### src/rtl/sys_loader_pkg.sv
// Shared types and constants for the serial program loader.
// Frame layout: sync, base, count, words, optional checksum.
package sys_loader_pkg;

  typedef enum logic [2:0] {
    ST_IDLE,
    ST_ADDR,
    ST_CNT,
    ST_DATA,
    ST_CHECK
  } ld_state_t;

  typedef enum logic [1:0] {
    RX_IDLE,
    RX_START,
    RX_DATA,
    RX_STOP
  } rx_state_t;

  localparam logic [7:0] LD_SYNC = 8'hA5;
  localparam int LD_BYTES_PER_WORD = 4;

endpackage

### src/rtl/uart_rx_byte.sv
// 8N1 UART byte receiver: synchronizer, mid-bit sampling, stop check.
// Emits one-cycle byte_vld or frm_err per received byte.
module uart_rx_byte
  import sys_loader_pkg::*;
#(
  parameter int CLKS_PER_BIT = 434
) (
  input  logic       clk,
  input  logic       rst,
  input  logic       rx,
  output logic       byte_vld,
  output logic [7:0] byte_data,
  output logic       frm_err
);

  localparam int CW = $clog2(CLKS_PER_BIT);
  localparam logic [CW-1:0] HALF = CW'(CLKS_PER_BIT / 2 - 1);
  localparam logic [CW-1:0] FULL = CW'(CLKS_PER_BIT - 1);

  logic s1, s2, s3;
  logic [CW-1:0] cnt;
  logic [2:0] bit_idx;
  logic [7:0] sh;
  rx_state_t st;

  always_ff @(posedge clk or posedge rst) begin
    if (rst) begin
      s1 <= 1'b1;
      s2 <= 1'b1;
      s3 <= 1'b1;
      st <= RX_IDLE;
      cnt <= '0;
      bit_idx <= '0;
      sh <= '0;
      byte_vld <= 1'b0;
      byte_data <= '0;
      frm_err <= 1'b0;
    end else begin
      s1 <= rx;
      s2 <= s1;
      s3 <= s2;
      byte_vld <= 1'b0;
      frm_err <= 1'b0;
      unique case (st)
        RX_IDLE: begin
          if (s3 && !s2) begin
            st <= RX_START;
            cnt <= '0;
          end
        end
        RX_START: begin
          if (cnt == HALF) begin
            cnt <= '0;
            bit_idx <= '0;
            // a high line at mid-start means the edge was a glitch
            st <= s2 ? RX_IDLE : RX_DATA;
          end else begin
            cnt <= cnt + CW'(1);
          end
        end
        RX_DATA: begin
          if (cnt == FULL) begin
            cnt <= '0;
            sh <= {s2, sh[7:1]};
            bit_idx <= bit_idx + 3'd1;
            if (bit_idx == 3'd7) st <= RX_STOP;
          end else begin
            cnt <= cnt + CW'(1);
          end
        end
        RX_STOP: begin
          if (cnt == FULL) begin
            cnt <= '0;
            st <= RX_IDLE;
            if (s2) begin
              byte_vld <= 1'b1;
              byte_data <= sh;
            end else begin
              frm_err <= 1'b1;
            end
          end else begin
            cnt <= cnt + CW'(1);
          end
        end
        default: st <= RX_IDLE;
      endcase
    end
  end

endmodule

### src/rtl/sys_prog_loader.sv
// Frame FSM loading instruction words from a UART byte stream.
// Define LOADER_CHECKSUM_EN to require and verify a trailing CSUM byte.
module sys_prog_loader
  import sys_loader_pkg::*;
#(
  parameter int CLKS_PER_BIT = 434,
  parameter int ADDR_W = 8
) (
  input  logic              SYS_clk,
  input  logic              SYS_reset,
  input  logic              rx_i,
  output logic              ld_we,
  output logic [ADDR_W-1:0] ld_addr,
  output logic [31:0]       ld_wdata,
  output logic              ld_hold,
  output logic              ld_busy,
  output logic              ld_done,
  output logic              ld_err
);

  logic       byte_vld;
  logic [7:0] byte_data;
  logic       frm_err;

  uart_rx_byte #(
    .CLKS_PER_BIT(CLKS_PER_BIT)
  ) u_rx (
    .clk      (SYS_clk),
    .rst      (SYS_reset),
    .rx       (rx_i),
    .byte_vld (byte_vld),
    .byte_data(byte_data),
    .frm_err  (frm_err)
  );

  ld_state_t         state;
  logic [ADDR_W-1:0] addr;
  logic [7:0]        words_left;
  logic [1:0]        byte_idx;
  logic [23:0]       asm_q;

  assign ld_busy = (state != ST_IDLE);

`ifdef LOADER_CHECKSUM_EN
  logic [7:0] csum;

  always_ff @(posedge SYS_clk or posedge SYS_reset) begin
    if (SYS_reset) csum <= '0;
    else if (byte_vld) csum <= (state == ST_IDLE) ? 8'h00 : (csum ^ byte_data);
  end
`else
  logic done_pend;
`endif

  always_ff @(posedge SYS_clk or posedge SYS_reset) begin
    if (SYS_reset) begin
      state <= ST_IDLE;
      addr <= '0;
      words_left <= '0;
      byte_idx <= '0;
      asm_q <= '0;
      ld_we <= 1'b0;
      ld_addr <= '0;
      ld_wdata <= '0;
      ld_hold <= 1'b0;
      ld_done <= 1'b0;
      ld_err <= 1'b0;
`ifndef LOADER_CHECKSUM_EN
      done_pend <= 1'b0;
`endif
    end else begin
      ld_we <= 1'b0;
`ifdef LOADER_CHECKSUM_EN
      ld_done <= 1'b0;
`else
      ld_done <= done_pend;
      done_pend <= 1'b0;
`endif
      ld_hold <= (state != ST_IDLE);
      if (state != ST_IDLE && frm_err) begin
        state <= ST_IDLE;
        ld_err <= 1'b1;
      end else if (byte_vld) begin
        unique case (state)
          ST_IDLE: begin
            if (byte_data == LD_SYNC) begin
              ld_err <= 1'b0;
              ld_hold <= 1'b1;
              state <= ST_ADDR;
            end
          end
          ST_ADDR: begin
            addr <= ADDR_W'(byte_data);
            state <= ST_CNT;
          end
          ST_CNT: begin
            words_left <= byte_data;
            byte_idx <= '0;
            if (byte_data == 8'h00) begin
`ifdef LOADER_CHECKSUM_EN
              state <= ST_CHECK;
`else
              state <= ST_IDLE;
              ld_done <= 1'b1;
`endif
            end else begin
              state <= ST_DATA;
            end
          end
          ST_DATA: begin
            asm_q <= {asm_q[15:0], byte_data};
            byte_idx <= byte_idx + 2'd1;
            if (byte_idx == 2'(LD_BYTES_PER_WORD - 1)) begin
              ld_we <= 1'b1;
              ld_addr <= addr;
              ld_wdata <= {asm_q, byte_data};
              addr <= addr + ADDR_W'(1);
              words_left <= words_left - 8'd1;
              if (words_left == 8'd1) begin
`ifdef LOADER_CHECKSUM_EN
                state <= ST_CHECK;
`else
                state <= ST_IDLE;
                done_pend <= 1'b1;
`endif
              end
            end
          end
`ifdef LOADER_CHECKSUM_EN
          ST_CHECK: begin
            if (byte_data == csum) ld_done <= 1'b1;
            else ld_err <= 1'b1;
            state <= ST_IDLE;
          end
`endif
          default: state <= ST_IDLE;
        endcase
      end
    end
  end

endmodule

### config.mk
export PLATFORM = asap7
export DESIGN_NAME = sys_prog_loader
export DESIGN_NICKNAME = d
export VERILOG_FILES = /design/src/rtl/sys_loader_pkg.sv /design/src/rtl/uart_rx_byte.sv /design/src/rtl/sys_prog_loader.sv
export SDC_FILE = /design/constraint.sdc
export NUM_CORES = 1
export LEC_CHECK = 0
export BUFFER_PORTS_ARGS = -buffer_cell BUFx2_ASAP7_75t_R
export CAP_MARGIN = 25
export CORE_MARGIN = 1
export CORE_UTILIZATION = 50
export CORNER = BC
export CTS_BUF_LIST = BUFx8_ASAP7_75t_R
export DETAILED_ROUTE_END_ITERATION = 8
export GPL_ROUTABILITY_DRIVEN = 1
export PLACE_DENSITY = 0.8
export SLEW_MARGIN = 40
export SYNTH_ARGS = -nofsm -noshare
export SYNTH_HDL_FRONTEND = slang
export SYNTH_SLANG_ARGS = --single-unit
### constraint.sdc
# times in ps, capacitances in fF
create_clock -name SYS_clk -period 415 [get_ports SYS_clk]
set_input_delay 83 -clock SYS_clk [delete_from_list [all_inputs] [get_ports SYS_clk]]
set_output_delay 83 -clock SYS_clk [all_outputs]
set_load 0.5 [all_outputs]
# After elaboration in Yosys (flattened, before gate mapping)

Index checks and enable logic that the tools add are counted.

Bits in registers: 125
Bits in latches: 0
RAM bits: 0
Memory bits (read-only): 0
Output and inout bits: 45
Word-level logic and storage cells: 127
Memories kept: 0

Add/sub/neg operators: 5
$mul: 0
Divide/modulo/power cells: 0
Magnitude comparators: 0
Equality and inequality tests: 21
Shift operators: 0
Mux-type cells: 53
Bitwise logic cells: 1
Reduce and logical (&&, ||, !) cells: 25

Operator list:

| cell                  | count |
|---|---|
| $pmux W8 S2           | 2 |
| $mux W1               | 27 |
| $mux W9               | 3 |
| $pmux W9 S3           | 1 |
| $mux W3               | 7 |
| $mux W8               | 2 |
| $reduce_and A4 Y1     | 4 |
| $reduce_and A3 Y1     | 5 |
| $mux W2               | 7 |
| $pmux W3 S4           | 1 |
| $reduce_bool A2 Y1    | 6 |
| $ne A2 B1 Y1 const B  | 5 |
| $add A9 B1 Y9 const B | 1 |
| $eq A9 B8 Y1 const B  | 1 |
| $eq A9 B9 Y1 const B  | 1 |
| $ne A3 B3 Y1 const B  | 3 |
| $add A8 B1 Y8 const B | 1 |
| $eq A8 B1 Y1 const B  | 1 |
| $eq A8 B8 Y1 const B  | 1 |
| $logic_not A8 Y1      | 1 |
| $pmux W2 S4           | 1 |
| $sub A8 B1 Y8 const B | 1 |
| $eq A2 B2 Y1 const B  | 3 |
| $eq A3 B2 Y1 const B  | 2 |
| 17 further kinds      | 18 |

# Logic depth before layout (Yosys ltp)

Gate-level depths: netlist (run 1).

Depth after elaboration: 6
Gate-level depth with buffers: 8
Depth with buffers taken out: 6

# Modules after synthesis

Synthesis (run 1) repeated with hierarchy kept, for this count alone.

Cell total of the unflattened synthesis: 574
Area, all modules: 88.282 µm²

Modules (own cells, without submodules):

| module          | times used | cells each | area each (µm²) | seq. area each (µm²) |
|---|---|---|---|---|
| sys_prog_loader | 1          | 417        | 64.035          | 33.738 |
| uart_rx_byte    | 1          | 157        | 24.247          | 13.268 |

# Worst setup path after synthesis (run 1)

OpenSTA, ideal clock, no wires.

Path type: reg2reg
Start point: register u_rx.cnt[1]
End point: register u_rx.sh[1]
Library setup time: 15.1 ps
Data arrival time: 188.8 ps
Data required time: 399.9 ps
Path slack: 211.0 ps
Stages on the path, launching flop included: 7
Cell sequence: DFFASRHQNx1 NAND2x2 OR5x2 OR4x2 BUFx2 AND2x2 AOI21x1

Longest elaborated chain between the ends: 2

Ends and longest elaborated chain:

| what                        | RTL line           | source |
|---|---|---|
| from (decl)                 | uart_rx_byte.sv:21 | `logic [CW-1:0] cnt;` |
| from (signal assigned)      | uart_rx_byte.sv:58 | `cnt <= cnt + CW'(1);` |
| from (signal assigned)      | uart_rx_byte.sv:68 | `cnt <= cnt + CW'(1);` |
| from (signal assigned)      | uart_rx_byte.sv:82 | `cnt <= cnt + CW'(1);` |
| $eq A9 B9 Y1                | uart_rx_byte.sv:62 | `if (cnt == FULL) begin` |
| $reduce_and A2 Y1 (no line) | --                 |  |
| to (signal assigned)        | uart_rx_byte.sv:64 | `sh <= {s2, sh[7:1]};` |
| to (decl)                   | uart_rx_byte.sv:23 | `logic [7:0] sh;` |

No other way between the ends.
A chain may end at the register's enable or synchronous reset.

# Worst setup path after layout (run 1)

Start point: register state[0]
End point: register ld_wdata[18]

Longest elaborated chain between the ends: 4
Elaborated cells between the ends (all ways): 5
Those cells by class: 1 x eq/ne; 1 x bitwise; 3 x reduce/logical

Ends and longest elaborated chain:

| what                            | RTL line               | source |
|---|---|---|
| from (decl)                     | sys_prog_loader.sv:36  | `ld_state_t state;` |
| from (signal assigned)          | sys_prog_loader.sv:57  | `state <= ST_IDLE;` |
| from (signal assigned)          | sys_prog_loader.sv:81  | `state <= ST_IDLE;` |
| from (signal assigned)          | sys_prog_loader.sv:89  | `state <= ST_ADDR;` |
| $reduce_bool A3 Y1              | sys_prog_loader.sv:80  | `if (state != ST_IDLE && frm_err) begin` |
| $logic_and A1 B1 Y1             | sys_prog_loader.sv:80  |  |
| $not A1 Y1 (no line)            | --                     |  |
| $reduce_and A4 Y1 (no line) (*) | --                     |  |
| to (signal assigned)            | sys_prog_loader.sv:116 | `ld_wdata <= {asm_q, byte_data};` |
| to (decl)                       | sys_prog_loader.sv:14  | `output logic [31:0] ld_wdata,` |

Every way passes the cells marked *; elsewhere a longest branch is shown, timed or not.

==> results of run 1 <==
[routing by layer]
| layer | wire [um] | vias up | GRT usage | share of wire |
|---|---|---|---|---|
| M1 | - | 2105 | - | - |
| M6 | 0 | 0 | 0 | 0 |
| M5 | 33 | 0 | 0.0244 | 0.022 |
| M7 | 0 | - | 0 | 0 |
| M2 | 533 | 3095 | 0.181 | 0.36 |
| M4 | 123 | 49 | 0.0233 | 0.083 |
| M3 | 798 | 292 | 0.177 | 0.54 |
[cell families after synthesis]
| kind of cell | share of synthesized area |
|---|---|
| buffers and inverters | 0.0662 |
| other | 0.000505 |
| XOR/XNOR | 0.00741 |
| AO/OA/AOI/OAI | 0.201 |
| AND/OR/NAND/NOR | 0.182 |
| flip-flops | 0.543 |
[per-stage QoR]
stage	instance area (um2)	hold WS (ps)	setup slack [ps]
global placement	96.4	31.7	105
floorplan	91.9	30.8	6.76
finish	101	31.9	85.6
global route	101	33.2	78.3
detailed placement	96.4	31.9	103
CTS	100	32.2	102
[registers in the layout (all words and copies together) (netlist names), 2 cells and up]
name and count:
ld_wdata 32, asm_q 24, u_rx.cnt 9, addr 8, ld_addr 8, u_rx.byte_data 8
u_rx.sh 8, words_left 8, u_rx.bit_idx 3, byte_idx 2, state 2, u_rx.st 2
[layout by cell type (no fill, tap or decap), types with 3 or more instances in the layout]
cell and instances:
AND2x2 42, AND3x1 22, AND4x1 7, AND5x1 4
AO21x1 33, AO32x1 3, AOI21x1 42, BUFx2 47
BUFx3 5, BUFx8 20, DFFASRHQNx1 124, INVx1 74
INVx2 6, INVx3 4, NAND2x1 50, NOR2x1 13
OA211x2 5, OA21x2 61, OAI21x1 12, OAI22x1 4
OR3x1 12, OR4x1 7, OR5x1 7, TIEHIx1 124
[synth_stat cells (8+ instances only)]
cell	n
AND2x2	42
AND3x1	22
AO21x1	33
AOI21x1	42
BUFx2	21
BUFx3	8
DFFASRHQNx1	124
INVx1	74
NAND2x1	50
NOR2x1	13
OA21x2	61
OAI21x1	12
OR3x1	12
[report_power, final]
part,internal (W),leakage [nW],switching (W)
Clock,0.000224,3.40,0.000168
Sequential,0.000269,12.4,0.0000225
Combinational,0.0000318,35.0,0.0000492
[path summary, 6_finish.rpt]
kind                                       from                        to  slack [ps]  cells past startpoint
setup / recovery           state[0]$_DFFE_PP0P_  ld_wdata[18]$_DFFE_PP0P_          86                      8
hold / removal                u_rx.s1$_DFF_PP1_         u_rx.s2$_DFF_PP1_          32                      1
setup reg to reg           state[0]$_DFFE_PP0P_  ld_wdata[18]$_DFFE_PP0P_          86                      8
hold reg to reg               u_rx.s1$_DFF_PP1_         u_rx.s2$_DFF_PP1_          32                      1
max in group asynchronous             SYS_reset         u_rx.s2$_DFF_PP1_         278                      3
min in group asynchronous             SYS_reset   ld_wdata[3]$_DFFE_PP0P_          51                      2
[final cells by class]
| type | instances | area share |
|---|---|---|
| multi-input combinational | 339 | 0.335 |
| clock buffer | 20 | 0.0347 |
| tie | 124 | 0.0538 |
| sequential | 124 | 0.466 |
| timing repair buffer | 54 | 0.0430 |
| tap | 96 | 0.0278 |
| inverter | 76 | 0.0336 |
| clock inverter | 9 | 0.00579 |
==> qor.yml, run 1 <==
hold_buffers: 0
post_cts.resized_instances: 0
seqCellArea_um2: 47.0
design.die.area_um2: 230
max_clock_freq_ghz: 3.04
clock_path_buffers: 2
relative_slew_slack: 0.642
synth.avg_cell_area_um2: 0.152
period_minus_slack_ps: 329
post-cts-setup-buffers: 0
clk_pin_slew_worst_paths_ps: 10
crit_path_cells: "NOR2x1 -> BUFx3 -> AND3x1 -> NAND2x1 -> INVx2 -> BUFx6f -> NAND2x1 -> OA21x2"
worstSkewPairLatency_ps: 47
start_util: 0.509
final_instance_count_excl_fillers: 842
synth_largest_area_cell: "DFFASRHQNx1"
vias_per_cell: 6.58
synth-seq-area-share: 0.543
core_area_um2: 170
drive_above_1_share: 0.276
dp.cells: 812
p_leak_nw: 50.8
detail-route-antenna-nets: 0
floorplan.rows: 48
cts_inserted_buffers: 17
startpoint_type: "flop"
p_total_w: 0.000765
syn_area_um2: 86.5
cpPeakStageDelay_ps: 65
drc_errors: 0
synth_flop_cell: "DFFASRHQNx1"
cp_data_required_time_ps: 447
finalCritPeriodShare: 0.794
tritoncts_num_sinks: 124
setup.worst_path.end_class: "flop"
crit_path_top_cell_by_count: "NAND2x1"
grt_first_pass_wirelength_mm: 2.49
holdCritPathClass: "flop to flop"
slew_viol_final: 0
synth-async-reset-ratio: 1.00
io_buffer_count: 47
worst-setup-path-type: "flop to flop"
setup_tns_final_ps: 0
multi_input_area_um2: 33.8
die_h_um: 15.2
grt_overflow_total: 0
timing.final.setup_violations: 0
detail_route.first_pass.iterations: 4
synthDistinctLibCells: 33
drt-initial-drc-count: 152
syn_to_final_growth_pct: 16.5
die_width_um: 15.2
timing.critical_path.slowest_stage_cell: "DFFASRHQNx1"
yosysWarningCount: 1
synth-seq-cells: 124
run_status: "finished clean"
grt_start_max_net_pins: 71
worstMarginPinSlew_ps: 115
power.density_nw_per_um2: 7590
drt-total-wl_mm: 1.49
cts_tree: "built"
detailed_place_hpwl_mm: 1.07
h_tree_level_count: 4
place_congestion: 0.584
wl_per_cell_um: 1.77
clockRootBuffer: "BUFx8"
timing.critical_path.arrival_ps: 362
routed-via-count: 5541
irDropWorstVdd_uv: 3150
grt.total_usage: 0.0831
postSynthCellCount: 570
timing.max_cap.violations: 0
top_cell_family_by_delay_on_the_critical_path: "buffers and inverters"
final_core_util: 0.593
ys_top_cells_by_area: "DFFASRHQNx1, OA21x2, AOI21x1"
rsz_0062_raised_after_global_routing: "no"
diodes: 0
floorplan.io_pins: 48
timing.critical_path.buf_inv: 3
num-fill-cells: 807
final.setup_skew_ps: 3.16
hold_viol: 0
synth_top_cell_area_share: 0.543
critical_path.max_fanout: 35
grt_pass1_vias: 5264
nets: 739
Power figures use the tool's default switching activity.
==> inputs of run 2 (changes only) <==
- clock period: 415 -> 260 ps (I/O delays scaled with it)
==> run 2 against run 1 <==
Compared with the run above: fmax is 44% higher; setup slack worse by 54 ps; count of clock-buffer cells in the layout is 1 lower; critical path type unchanged.
==> qor.yml, run 2 (synthesized netlist as in run 1, its figures left out) <==
die_width_um: 15.2
rsz_0062_raised_after_global_routing: "no"
worstSkewPairLatency_ps: 46
internal_portion_of_total_power_w: 0.000832
die_h_um: 15.2
detail-route-antenna-nets: 0
grt_pass1_vias: 5366
timing.critical_path.slowest_stage_cell: "DFFASRHQNx1"
finalCritPeriodShare: 0.879
hold_viol: 0
drt-initial-drc-count: 182
top_cell_family_by_delay_on_the_critical_path: "flip-flops"
core_area_um2: 170
setup.worst_path.end_class: "flop"
cpPeakStageDelay_ps: 66
drt-total-wl_mm: 1.50
layout.cells.most_common_list: "DFFASRHQNx1, TIEHIx1, INVx1"
drc_errors: 0
max_flop_register: "ld_wdata"
cp_data_required_time_ps: 292
relative_slew_slack: 0.648
setup_tns_final_ps: 0
floorplan.io_pins: 48
worst_slack_ps: 31.4
io_buffer_count: 47
hold_buffers: 0
wl_m2_um: 508
post-place-ws_ps: 38.7
largest_reg_flops: 32
detail_route.first_pass.iterations: 4
period_minus_slack_ps: 229
clk_pin_slew_worst_paths_ps: 12
largest_registers: "ld_wdata: 32 flops, asm_q: 24 flops, u_rx.cnt: 9 flops"
floorplan.rows: 48
power.density_nw_per_um2: 12100
worst-setup-path-type: "flop to flop"
run_status: "finished clean"
num-fill-cells: 829
detailed_place_hpwl_mm: 1.10
pwr-share-seq: 0.371
cts_inserted_buffers: 17
slew_viol_final: 0
post_cts.resized_instances: 0
place_congestion: 0.595
nets: 746
max_clock_freq_ghz: 4.37
diodes: 0
clockRootBuffer: "BUFx8"
switching_power_w: 0.000400
clock_path_buffers: 2
cts_tree: "built"
routed-via-count: 5693
detail_route_m4_wl_um: 135
drive_above_1_share: 0.284
power.share.combinational: 0.112
worstMarginPinSlew_ps: 113
timing.critical_path.arrival_ps: 260
p_leak_nw: 51.8
timing.max_cap.violations: 0
grt.total_usage: 0.0839
swShare: 0.325
grt_overflow_total: 0
start_util: 0.509
crit_path_top_cell_by_count: "NAND2x1"
critical_path.max_fanout: 39
timing.critical_path.buf_inv: 2
final.setup_skew_ps: 2.69
timing.final.setup_violations: 0
irDropWorstVdd_uv: 4060
vias_per_cell: 6.68
design.die.area_um2: 230
grt_start_max_net_pins: 47
syn_to_final_growth_pct: 17.3
h_tree_level_count: 4
power.clock.fraction: 0.516
startpoint_type: "flop"
holdCritPathClass: "input pin to flop"
maxUsedRoutingLayer: "M6"
dr_wl_m3_um: 793
tritoncts_num_sinks: 124
post-cts-setup-buffers: 0
grt_first_pass_wirelength_mm: 2.52
crit_path_cells: "NOR2x1 -> AND3x1 -> NAND2x1 -> INVx2 -> BUFx6f -> NAND2x1 -> OA21x2"
wl_per_cell_um: 1.76
run 2: routing by layer:
metal	GRT usage	vias up
M6	0	0
M5	0.0323	2
M7	0	-
M1	-	2122
M4	0.0231	63
M3	0.178	338
M2	0.177	3168
run 2: power by group through the flow:
stage          logic (W)  clock network, W  registers, W
2_1_floorplan   0.000132                 0      0.000464
3_3_place_gp    0.000135                 0      0.000465
3_5_place_dp    0.000137                 0      0.000467
4_1_cts         0.000137          0.000645      0.000457
5_1_grt         0.000147          0.000671      0.000459
6_report        0.000138          0.000636      0.000457
run 2: final timing paths:
| check | start | depth (start not counted) | to | slack (ps) |
|---|---|---|---|---|
| worst max-delay path | state[0]$_DFFE_PP0P_ | 7 | ld_wdata[11]$_DFFE_PP0P_ | 31 |
| worst min-delay path | rx_i | 1 | u_rx.s1$_DFF_PP1_ | 4 |
| worst max register to register | state[0]$_DFFE_PP0P_ | 7 | ld_wdata[11]$_DFFE_PP0P_ | 31 |
| worst min register to register | u_rx.s1$_DFF_PP1_ | 1 | u_rx.s2$_DFF_PP1_ | 30 |
| max in group asynchronous | SYS_reset | 3 | ld_wdata[8]$_DFFE_PP0P_ | 157 |
| min in group asynchronous | SYS_reset | 2 | u_rx.sh[2]$_DFFE_PP0P_ | 27 |
run 2: layout make-up:
| type | instances | area (um2) | share of cell area |
|---|---|---|---|
| repair buffers | 61 | 4.88 | 0.0481 |
| multi-input cells | 339 | 33.8 | 0.333 |
| clock buffers | 19 | 3.32 | 0.0328 |
| inverters | 76 | 3.38 | 0.0333 |
| tie cells | 124 | 5.42 | 0.0534 |
| clock inverters | 13 | 0.919 | 0.00905 |
| flip-flops and latches | 124 | 47.0 | 0.463 |
| well taps | 96 | 2.80 | 0.0276 |
run 2: per-stage QoR:
stage          hold slack, ps   util  power (W)  instances  area, um2
5_1_grt                 0.527  0.597    0.00128        852        101
2_1_floorplan            30.8      -   0.000595        693       91.9
4_1_cts                  1.79  0.597    0.00124        852        101
3_5_place_dp             32.0  0.572   0.000603        820       97.2
6_report                 3.81  0.597    0.00123        852        101
3_3_place_gp             31.4  0.572   0.000601        820       97.2
==> inputs of run 3 (changes only) <==
- ABC_AREA: default -> 1
- CAP_MARGIN: 25 -> default
- PLACE_DENSITY: 0.8 -> 0.79
- SLEW_MARGIN: 40 -> 20
==> run 3 against run 2 <==
Compared with the run above: fmax up 3.8%; final cell count up 12%; first-iteration DRC count is 16% higher; largest power group unchanged; count of clock-buffer cells in the layout stayed put; hold slack better by 10 ps; highest routed layer is now M5; register-to-register slack better by 8 ps; sequential power grew 2%.
==> qor.yml, run 3 <==
synthDistinctLibCells: 31
grt_pass1_vias: 5469
grt_overflow_total: 0
relative_slew_slack: 0.631
detail-route-antenna-nets: 0
power.density_nw_per_um2: 12900
detail_route.first_pass.iterations: 3
postSynthCellCount: 668
synth-async-reset-ratio: 1.00
tritoncts_num_sinks: 124
largest_reg_flops: 32
cts_inserted_buffers: 17
worst_slack_ps: 39.8
syn_area_um2: 94.7
clk_pin_slew_worst_paths_ps: 12
num-fill-cells: 952
synth-seq-cells: 124
layout.cells.most_common_list: "DFFASRHQNx1, TIEHIx1, NOR2x1"
irDropWorstVdd_uv: 5040
io_buffer_count: 47
vias_per_cell: 6.30
design.die.area_um2: 249
startpoint_type: "flop"
timing.final.setup_violations: 0
routed-via-count: 5997
floorplan.io_pins: 48
yosysWarningCount: 1
p_leak_nw: 52.4
drc_errors: 0
largest_registers: "ld_wdata: 32 flops, asm_q: 24 flops, u_rx.cnt: 9 flops"
place_congestion: 0.546
dr_wl_m3_um: 814
clock_path_buffers: 2
synth_flop_cell: "DFFASRHQNx1"
worst-setup-path-type: "flop to primary output"
drt-initial-drc-count: 211
floorplan.rows: 50
worstSkewPairLatency_ps: 48
syn_to_final_growth_pct: 15.8
cts_tree: "built"
diodes: 0
yosys-top-cells-count: "DFFASRHQNx1, NOR2x1, INVx1"
post-cts-setup-buffers: 0
wl_m2_um: 609
synth.avg_cell_area_um2: 0.142
synth-seq-area-share: 0.496
hold_viol: 0
max_clock_freq_ghz: 4.54
setup_tns_final_ps: 0
rsz_0062_raised_after_global_routing: "no"
setup.worst_path.end_class: "primary output"
holdCritPathClass: "input pin to flop"
worstMarginPinSlew_ps: 118
clockRootBuffer: "BUFx8"
h_tree_level_count: 4
synth.most_common_cell: "DFFASRHQNx1"
timing.max_cap.violations: 0
ys_top_cells_by_area: "DFFASRHQNx1, NOR2x1, AO21x1"
nets: 842
period_minus_slack_ps: 220
max_flop_register: "ld_wdata"
drive_above_1_share: 0.173
die_width_um: 15.8
core_area_um2: 185
drt-total-wl_mm: 1.59
synth_largest_area_cell: "DFFASRHQNx1"
critical_path.max_fanout: 5
post_cts.resized_instances: 0
grt_first_pass_wirelength_mm: 2.62
timing.critical_path.arrival_ps: 168
post-place-ws_ps: 44.4
detail_route_m4_wl_um: 141
die_h_um: 15.8
grt_start_max_net_pins: 48
finalCritPeriodShare: 0.847
synth_top_cell_area_share: 0.496
start_util: 0.512
cp_data_required_time_ps: 208
final.setup_skew_ps: 3.49
slew_viol_final: 0
run_status: "finished clean"
detailed_place_hpwl_mm: 1.18
wl_per_cell_um: 1.67
grt.total_usage: 0.0819
[run 3: cell types whose count changed after synthesis, moves of 7 or more]
cell / previous run / this run
NOR2x1: 13 / 113
AO21x1: 33 / 99
OA21x2: 61 / 5
INVx1: 74 / 108
AOI21x1: 42 / 17
AND2x2: 42 / 20
OAI21x1: 12 / 29
AND3x1: 22 / 9
NAND3x1: 0 / 11
XOR2x2: 2 / 11
NAND2x1: 50 / 43
OR3x1: 12 / 5
OR5x1: 7 / 0
[run 3: layout make-up]
| class | instances | area (um2) | share of cell area |
|---|---|---|---|
| Clock buffer | 19 | 3.32 | 0.0303 |
| Clock inverter | 13 | 1.09 | 0.00997 |
| Inverter | 111 | 4.94 | 0.0451 |
| Multi-Input combinational cell | 397 | 39.7 | 0.362 |
| Sequential cell | 124 | 47.0 | 0.429 |
| Tap cell | 100 | 2.92 | 0.0266 |
| Tie cell | 124 | 5.42 | 0.0494 |
| Timing Repair Buffer | 64 | 5.31 | 0.0484 |
[run 3: critical path, cell delays in order (launching register included)]
cell	delay, ps
DFFASRHQNx1	58
AND2x2	30
INVx1	16
BUFx2	17
[run 3: path summary, 6_finish.rpt]
path / from / endpoint / slack (ps) / cells past startpoint
setup / recovery: state[0]$_DFFE_PP0P_ / ld_busy / 40 / 3
hold / removal: rx_i / u_rx.s1$_DFF_PP1_ / 14 / 2
setup reg to reg: u_rx.cnt[5]$_DFFE_PP0P_ / u_rx.sh[0]$_DFFE_PP0P_ / 40 / 7
hold reg to reg: u_rx.s1$_DFF_PP1_ / u_rx.s2$_DFF_PP1_ / 31 / 1
max in group asynchronous: SYS_reset / addr[6]$_DFFE_PP0P_ / 159 / 3
min in group asynchronous: SYS_reset / u_rx.sh[7]$_DFFE_PP0P_ / 26 / 2
[run 3: cells by family (layout without fill, tap and decap cells)]
group | count (synthesis) | after routing | share of synthesized area
simple gates | 220 | 220 | 0.221
compound gates | 163 | 163 | 0.174
buf+inv | 146 | 207 | 0.0845
flops | 124 | 124 | 0.496
xor+xnor | 14 | 14 | 0.0237
other cells | 1 | 124 | 0.000462
[run 3: per-layer routing]
layer  part of all wire  global-route usage  vias up
M1                    -                   -     2306
M2                 0.38               0.192     3343
M3                 0.51               0.166      320
M4                0.089              0.0273       28
M5                0.014              0.0161        0
M6                    0                   0        0
M7                    0                   0        -
[run 3: per-stage QoR]
stage                     hold WS, ps  instances  area (um2)  power [W]   util
after global routing             11.8        952         110    0.00146  0.592
final                            14.3        952         110    0.00141  0.592
after CTS                        1.36        951         110    0.00142  0.592
after global placement           31.3        919         105   0.000752  0.568
after detailed placement         31.7        919         105   0.000754  0.568
after floorplan                  30.8        791         100   0.000737      -
[run 3: power breakdown]
group | internal [W] | switching [W] | total [W] | leakage (nW)
sequential | 0.000440 | 0.0000288 | 0.000468 | 12.5
clock | 0.000357 | 0.000309 | 0.000667 | 3.69
combinational | 0.0000949 | 0.000183 | 0.000278 | 36.3
[run 3: repair_timing]
item / in CTS / in global routing
hold buffers: 0 / 1
endpoints found under the setup margin: 0 / 0
endpoints found under the hold margin: 0 / 1
